$ cat config.mk
export PLATFORM = ihp-sg13g2
export DESIGN_NAME = axi_req_arb_queue
export DESIGN_NICKNAME = d
export VERILOG_FILES = /design/src/rtl/axi_req_arb_queue.sv
export SDC_FILE = /design/constraint.sdc
export NUM_CORES = 2
export LEC_CHECK = 0
export ABC_CLOCK_PERIOD_IN_PS = 1300
export BUFFER_PORTS_ARGS = -buffer_cell sg13g2_buf_4
export CAP_MARGIN = 20
export CORE_MARGIN = 30
export CORE_UTILIZATION = 45
export DETAILED_ROUTE_END_ITERATION = 8
export PLACE_DENSITY = 0.66
export SYNTH_ARGS = -nofsm -noshare
export SYNTH_HDL_FRONTEND = slang
export SYNTH_SLANG_ARGS = --single-unit
$ cat constraint.sdc
create_clock -name clk -period 1.3 [get_ports clk]
set_input_delay 0.13 -clock clk [delete_from_list [all_inputs] [get_ports clk]]
set_output_delay 0.13 -clock clk [all_outputs]
set_load 0.05 [all_outputs]
$ cat src/rtl/axi_req_arb_queue.sv
// AXI AR/AW ingress: round-robin arbitration into a show-ahead request queue,
// with a registered downstream AR slot. Define REQ_STATS_EN for grant/stall counters.
module axi_req_arb_queue #(
    parameter int unsigned ID_W      = 16,
    parameter int unsigned ADDR_W    = 64,
    parameter int unsigned LEN_W     = 8,
    parameter int unsigned DEPTH     = 16,
    parameter int unsigned AEMPTY_TH = 1
) (
    input  logic                       clk,
    input  logic                       rst_n,
    input  logic [ID_W-1:0]            arid_i,
    input  logic [ADDR_W-1:0]          araddr_i,
    input  logic [LEN_W-1:0]           arlen_i,
    input  logic                       arvalid_i,
    output logic                       arready_o,
    input  logic [ID_W-1:0]            awid_i,
    input  logic [ADDR_W-1:0]          awaddr_i,
    input  logic [LEN_W-1:0]           awlen_i,
    input  logic                       awvalid_i,
    output logic                       awready_o,
    output logic [ID_W-1:0]            arid_o,
    output logic [ADDR_W-1:0]          araddr_o,
    output logic [LEN_W-1:0]           arlen_o,
    output logic                       arvalid_o,
    input  logic                       arready_i,
    output logic                       aempty_o,
    output logic                       full_o,
    output logic [$clog2(DEPTH+1)-1:0] count_o,
    input  logic                       rden_i,
    output logic [ID_W+ADDR_W:0]       data_o
`ifdef REQ_STATS_EN
    ,
    output logic [31:0]                rd_acc_o,
    output logic [31:0]                wr_acc_o,
    output logic [31:0]                stall_o
`endif
);

    localparam int unsigned PTR_W  = $clog2(DEPTH);
    localparam int unsigned CNT_W  = $clog2(DEPTH+1);
    localparam int unsigned DATA_W = 1 + ID_W + ADDR_W;

    typedef enum logic {
        RR_AR,
        RR_AW
    } rr_t;

    rr_t               rr_q;
    logic [DATA_W-1:0] mem [DEPTH];
    logic [PTR_W-1:0]  wr_ptr;
    logic [PTR_W-1:0]  rd_ptr;

    logic              slot_free;
    logic              rd_ok;
    logic              wr_ok;
    logic              grant_rd;
    logic              grant_wr;
    logic              push;
    logic              pop;
    logic [DATA_W-1:0] push_data;
    logic              unused_awlen;

    // Write length is not carried anywhere downstream of this block.
    assign unused_awlen = ^awlen_i;

    assign full_o    = (count_o == CNT_W'(DEPTH));
    assign aempty_o  = (count_o <= CNT_W'(AEMPTY_TH));
    assign slot_free = !arvalid_o || arready_i;
    assign rd_ok     = arvalid_i && !full_o && slot_free;
    assign wr_ok     = awvalid_i && !full_o;

    always_comb begin
        grant_rd = 1'b0;
        grant_wr = 1'b0;
        if (rd_ok && wr_ok) begin
            grant_rd = (rr_q == RR_AR);
            grant_wr = (rr_q == RR_AW);
        end else begin
            grant_rd = rd_ok;
            grant_wr = wr_ok;
        end
    end

    assign arready_o = grant_rd;
    assign awready_o = grant_wr;
    assign push      = grant_rd || grant_wr;
    // Full is judged on the pre-pop count, so push and pop never coincide at full.
    assign pop       = rden_i && (count_o != '0);
    assign push_data = grant_wr ? {1'b1, awid_i, awaddr_i} : {1'b0, arid_i, araddr_i};
    assign data_o    = (count_o != '0) ? mem[rd_ptr] : '0;

    always_ff @(posedge clk or negedge rst_n) begin
        if (!rst_n) begin
            rr_q <= RR_AR;
        end else if (rd_ok && wr_ok) begin
            rr_q <= (rr_q == RR_AR) ? RR_AW : RR_AR;
        end
    end

    always_ff @(posedge clk) begin
        if (push) begin
            mem[wr_ptr] <= push_data;
        end
    end

    always_ff @(posedge clk or negedge rst_n) begin
        if (!rst_n) begin
            wr_ptr  <= '0;
            rd_ptr  <= '0;
            count_o <= '0;
        end else begin
            if (push) begin
                wr_ptr <= wr_ptr + PTR_W'(1);
            end
            if (pop) begin
                rd_ptr <= rd_ptr + PTR_W'(1);
            end
            if (push && !pop) begin
                count_o <= count_o + CNT_W'(1);
            end else if (pop && !push) begin
                count_o <= count_o - CNT_W'(1);
            end
        end
    end

    // A grant can only occur when the slot is free, so a reload wins over the clear.
    always_ff @(posedge clk or negedge rst_n) begin
        if (!rst_n) begin
            arvalid_o <= 1'b0;
            arid_o    <= '0;
            araddr_o  <= '0;
            arlen_o   <= '0;
        end else if (grant_rd) begin
            arvalid_o <= 1'b1;
            arid_o    <= arid_i;
            araddr_o  <= araddr_i;
            arlen_o   <= arlen_i;
        end else if (arready_i) begin
            arvalid_o <= 1'b0;
        end
    end

`ifdef REQ_STATS_EN
    logic stall;

    assign stall = (arvalid_i || awvalid_i) && !push;

    always_ff @(posedge clk or negedge rst_n) begin
        if (!rst_n) begin
            rd_acc_o <= '0;
            wr_acc_o <= '0;
            stall_o  <= '0;
        end else begin
            if (grant_rd && (rd_acc_o != '1)) begin
                rd_acc_o <= rd_acc_o + 32'd1;
            end
            if (grant_wr && (wr_acc_o != '1)) begin
                wr_acc_o <= wr_acc_o + 32'd1;
            end
            if (stall && (stall_o != '1)) begin
                stall_o <= stall_o + 32'd1;
            end
        end
    end
`endif

endmodule

==> key figures <==
Drt
  – Avg WL per Cell: 31.70 um
  – Final WL: 271.8 mm
  – Initial DRC Count: 2073
  – Total number of vias: 49330
  – Final ANT Viol Nets: 0
  – Metal3 wire len: 116.1 mm
  – Detailed Routing Iterations Pass 1: 5
  – Vias per std cell: 5.754
  – Metal4 wire len: 4.757 mm
  – DRC: 0
  – Wl on Metal2: 150.9 mm

Final layout
  – Post-Layout Cell Count: 8573
  – Fin nets: 8741
  – Share of cells above drive strength 1: 32.67%
  – Antenna diode count: 0
  – Synth-to-Final Area Change: 45.61%
  – Core Util, Final: 65.62%
  – Finished Cell Area: 0.1760 sq mm

Die
  – # Taps: 0
  – Die Y: 578.2 um
  – Top-Level Pins: 361
  – Die width: 578.2 um
  – Starting Density: 45.06%
  – Placeable core area: 0.2682 sq mm
  – FP Rows: 137
  – Die Area: 0.3344 sq mm

Clock tree
  – Num CTS Buffers: 224
  – TritonCTS clock tree: done
  – H-tree depth: 5
  – Clock transition at path regs: 20 ps
  – CTS max path bufs: 4
  – CTS Sinks: 1399
  – Worst skew pair latency: 440 ps
  – CTS root buf: buf_16

STA
  – Relative slew margins: 88.47%
  – Final Setup Violations: 1477
  – Slew at the pin closest to its max-slew limit: 289.1 ps
  – RSZ-0062 raised after global routing: yes
  – Max Slew Vio Count: 0
  – Final WS setup: -640.7 ps
  – Fin crit share: 149.3%
  – Skew final: 13.44 ps
  – Final hold violations: 0
  – Minimum clock period: 1941 ps
  – Max Fclk: 515.3 MHz
  – Max-fanout violation count: 1

Placement
  – Area after DPL: 0.1507 sq mm
  – Port bufs: 352
  – Cells after DPL: 7951
  – Final HPWL DP: 200.1 mm
  – Worst slack, placed: -1105 ps
  – Routability cong.: 0.5388

Setup path
  – Critical path class: reg -> out
  – FF-to-FF path depth: 16
  – Flop-to-flop setup slack: -360 ps
  – Crit path launch type: register
  – Worst-path maximum fanout: 8
  – CP required: 1170 ps
  – R2R Path End: mem[13][0]$_DFFE_PP_
  – RR Startpoint: count_o[4]$_DFFE_PN0P_
  – Worst EP arrival: 1810 ps
  – Setup crit end kind: output pin

Synthesis
  – Yosys cell types: 30
  – Syn_area_per_cell: 21.30 sq um
  – Register area share after synthesis: 56.71%
  – Yosys reg bits: 1399
  – Synth warn: 1
  – Syn Inst Count: 5675
  – Cell Area, Synth: 0.1209 sq mm

Power
  – Switch Pwr: 0.06390 W
  – Comb pwr share: 40.9%
  – VDD IR max: 20.41 mV
  – Power share of the clock group: 17.5%
  – Register share of total power: 41.6%
  – Pleak: 7780 nW
  – Final Power: 0.2292 W
  – Power per Cell Area: 1303 mW/mm^2
  – Internal power: 0.1653 W
  – Sw Ratio: 27.87%

Min path
  – Hold/Removal Path Class: in -> reg
  – Min-Delay Endpoint: mem[0][58]$_DFFE_PP_
  – Hold Path Depth: 5
  – HP Start: awaddr_i[58]

Global routing
  – Vias in the first global route: 52110
  – Grt ovf: 0
  – Largest net degree at the start of global routing: 17
  – Overall Global Routing Usage: 10.05%
  – First-pass GRT wire length: 399.4 mm
  – Initial antenna violation count: 0

Run status
  – Violated checks: fanout limit, setup timing
  – Status: finished with violations

Run
  – Max-cap viol count: 0
power by group through the flow:
stage / clock, W / combinational (W) / sequential, W
after detailed placement: 0 / 0.0809 / 0.0955
after CTS: 0.0404 / 0.0886 / 0.0952
after floorplan: 0 / 0.0508 / 0.0951
final: 0.0402 / 0.0937 / 0.0954
after global routing: 0.0420 / 0.0999 / 0.0968
after global placement: 0 / 0.0792 / 0.0947
cells in the mapped netlist:
cell type / instances / area [sq um]
mux2_1: 187 / 3393
or2_1: 3 / 27.22
nand2b_1: 6 / 54.43
nand3b_1: 2 / 25.40
xor2_1: 5 / 72.58
buf_1: 66 / 479.0
or4_1: 1 / 14.52
nor3_1: 2 / 18.14
buf_2: 187 / 1696
buf_16: 27 / 1225
dfrbpq_1: 1399 / 68540
xnor2_1: 8 / 116.1
nand4_1: 2 / 21.77
inv_1: 4 / 21.77
a21o_1: 1 / 12.70
mux4_1: 324 / 12350
nor2b_1: 84 / 762.0
nor4_1: 16 / 174.2
buf_4: 213 / 3092
buf_8: 146 / 3444
o21ai_1: 82 / 743.9
nor3_2: 1 / 16.33
nor2_1: 1286 / 9333
and2_1: 80 / 725.8
nand2_2: 2 / 21.77
inv_4: 2 / 21.77
tiehi: 1 / 7.258
nand2_1: 92 / 667.7
a21oi_1: 1322 / 11990
a21oi_2: 124 / 1800
sequential cells by signal, indices dropped and copies added (netlist names):
register   flops
arid_o        16
mem         1296
rr_q           1
arvalid_o      1
rd_ptr         4
arlen_o        8
araddr_o      64
wr_ptr         4
count_o        5
routing by layer:
metal	vias to the layer above	global-route usage (%)	part of all wire [%]
Metal5	-	0	0.018
Metal4	2	0.1372	1.8
Metal3	620	16.03	43
Metal2	23040	24.86	56
Metal1	25670	-	-
worst max-delay path by stage:
stage | end | slack (ps) | start | cells past startpoint
finish | data_o[74] | -640 | rd_ptr[0]$_DFFE_PN0P_ | 8
floorplan | data_o[73] | -130 | rd_ptr[0]$_DFFE_PN0P_ | 7
global route | data_o[38] | -860 | rd_ptr[0]$_DFFE_PN0P_ | 9
detailed placement | mem[15][7]$_DFFE_PP_ | -1110 | arready_i | 14
global placement | mem[7][28]$_DFFE_PP_ | -620 | arready_i | 12
CTS | data_o[39] | -770 | rd_ptr[0]$_DFFE_PN0P_ | 8
critical path: stages, from the launching register on:
cell and delay [ps]:
dfrbpq_2 260, buf_4 180, buf_8 120, buf_2 130, mux4_1 280, mux2_1 130
nand2_1 40, o21ai_1 80, buf_4 140
through the flow:
step                      hold WS, ps  TNS (ps)
after floorplan                 227.0    -43450
after global placement          280.8   -622120
after detailed placement        292.9   -700190
after CTS                     0.03958   -484990
after global routing            17.30   -576710
final                           94.19   -390990
what timing repair did:
action | CTS | global route
gates resized for setup | 506 | 588
endpoints found under the hold margin | 949 | 0
setup endpoints to repair | 1478 | 1477
hold buffers | 149 | 0
setup buffers | 161 | 111
gates cloned | 0 | 0
pin swaps | 95 | 104
final cells by class:
cell class,count,area (sq um)
Tie cell,1296,9406
Multi-Input combinational cell,3630,47330
Clock inverter,1,5.443
Timing Repair Buffer,2002,39750
Sequential cell,1399,68550
Inverter,6,103.4
Clock buffer,239,10840
Fill cell,11490,92220
placed cells by master (no fill, tap or decap), types with 4 or more instances in the layout:
master and count:
and2_1 76, buf_16 518, a21oi_2 948, mux2_1 186, dfrbpq_1 1391, nand2_1 64, nand2b_1 6, mux4_1 324
nor4_2 16, inv_1 4, xnor2_1 8, buf_2 209, buf_4 386, dfrbpq_2 8, and2_2 4, nor2b_2 38
nand2_2 30, tiehi 1296, dlygate4sd3_1 149, o21ai_1 82, nor2_1 1264, buf_1 363, xor2_1 5, buf_8 616
nor2b_1 46, nor2_2 22, a21oi_1 498
logic make-up (layout without fill, tap and decap cells):
logic type,Yosys count,in the layout,share of synthesized area [%]
AOI/OAI and AO/OA,1529,1529,12.04
xor gates and xnor gates,13,13,0.1561
buffers and inverters,645,2248,8.257
DFF,1399,1399,56.71
muxes,511,511,13.02
other,1,1296,0.006005
and+or+nand+nor,1577,1577,9.815
Note: power is estimated with default switching activity, not from simulation.
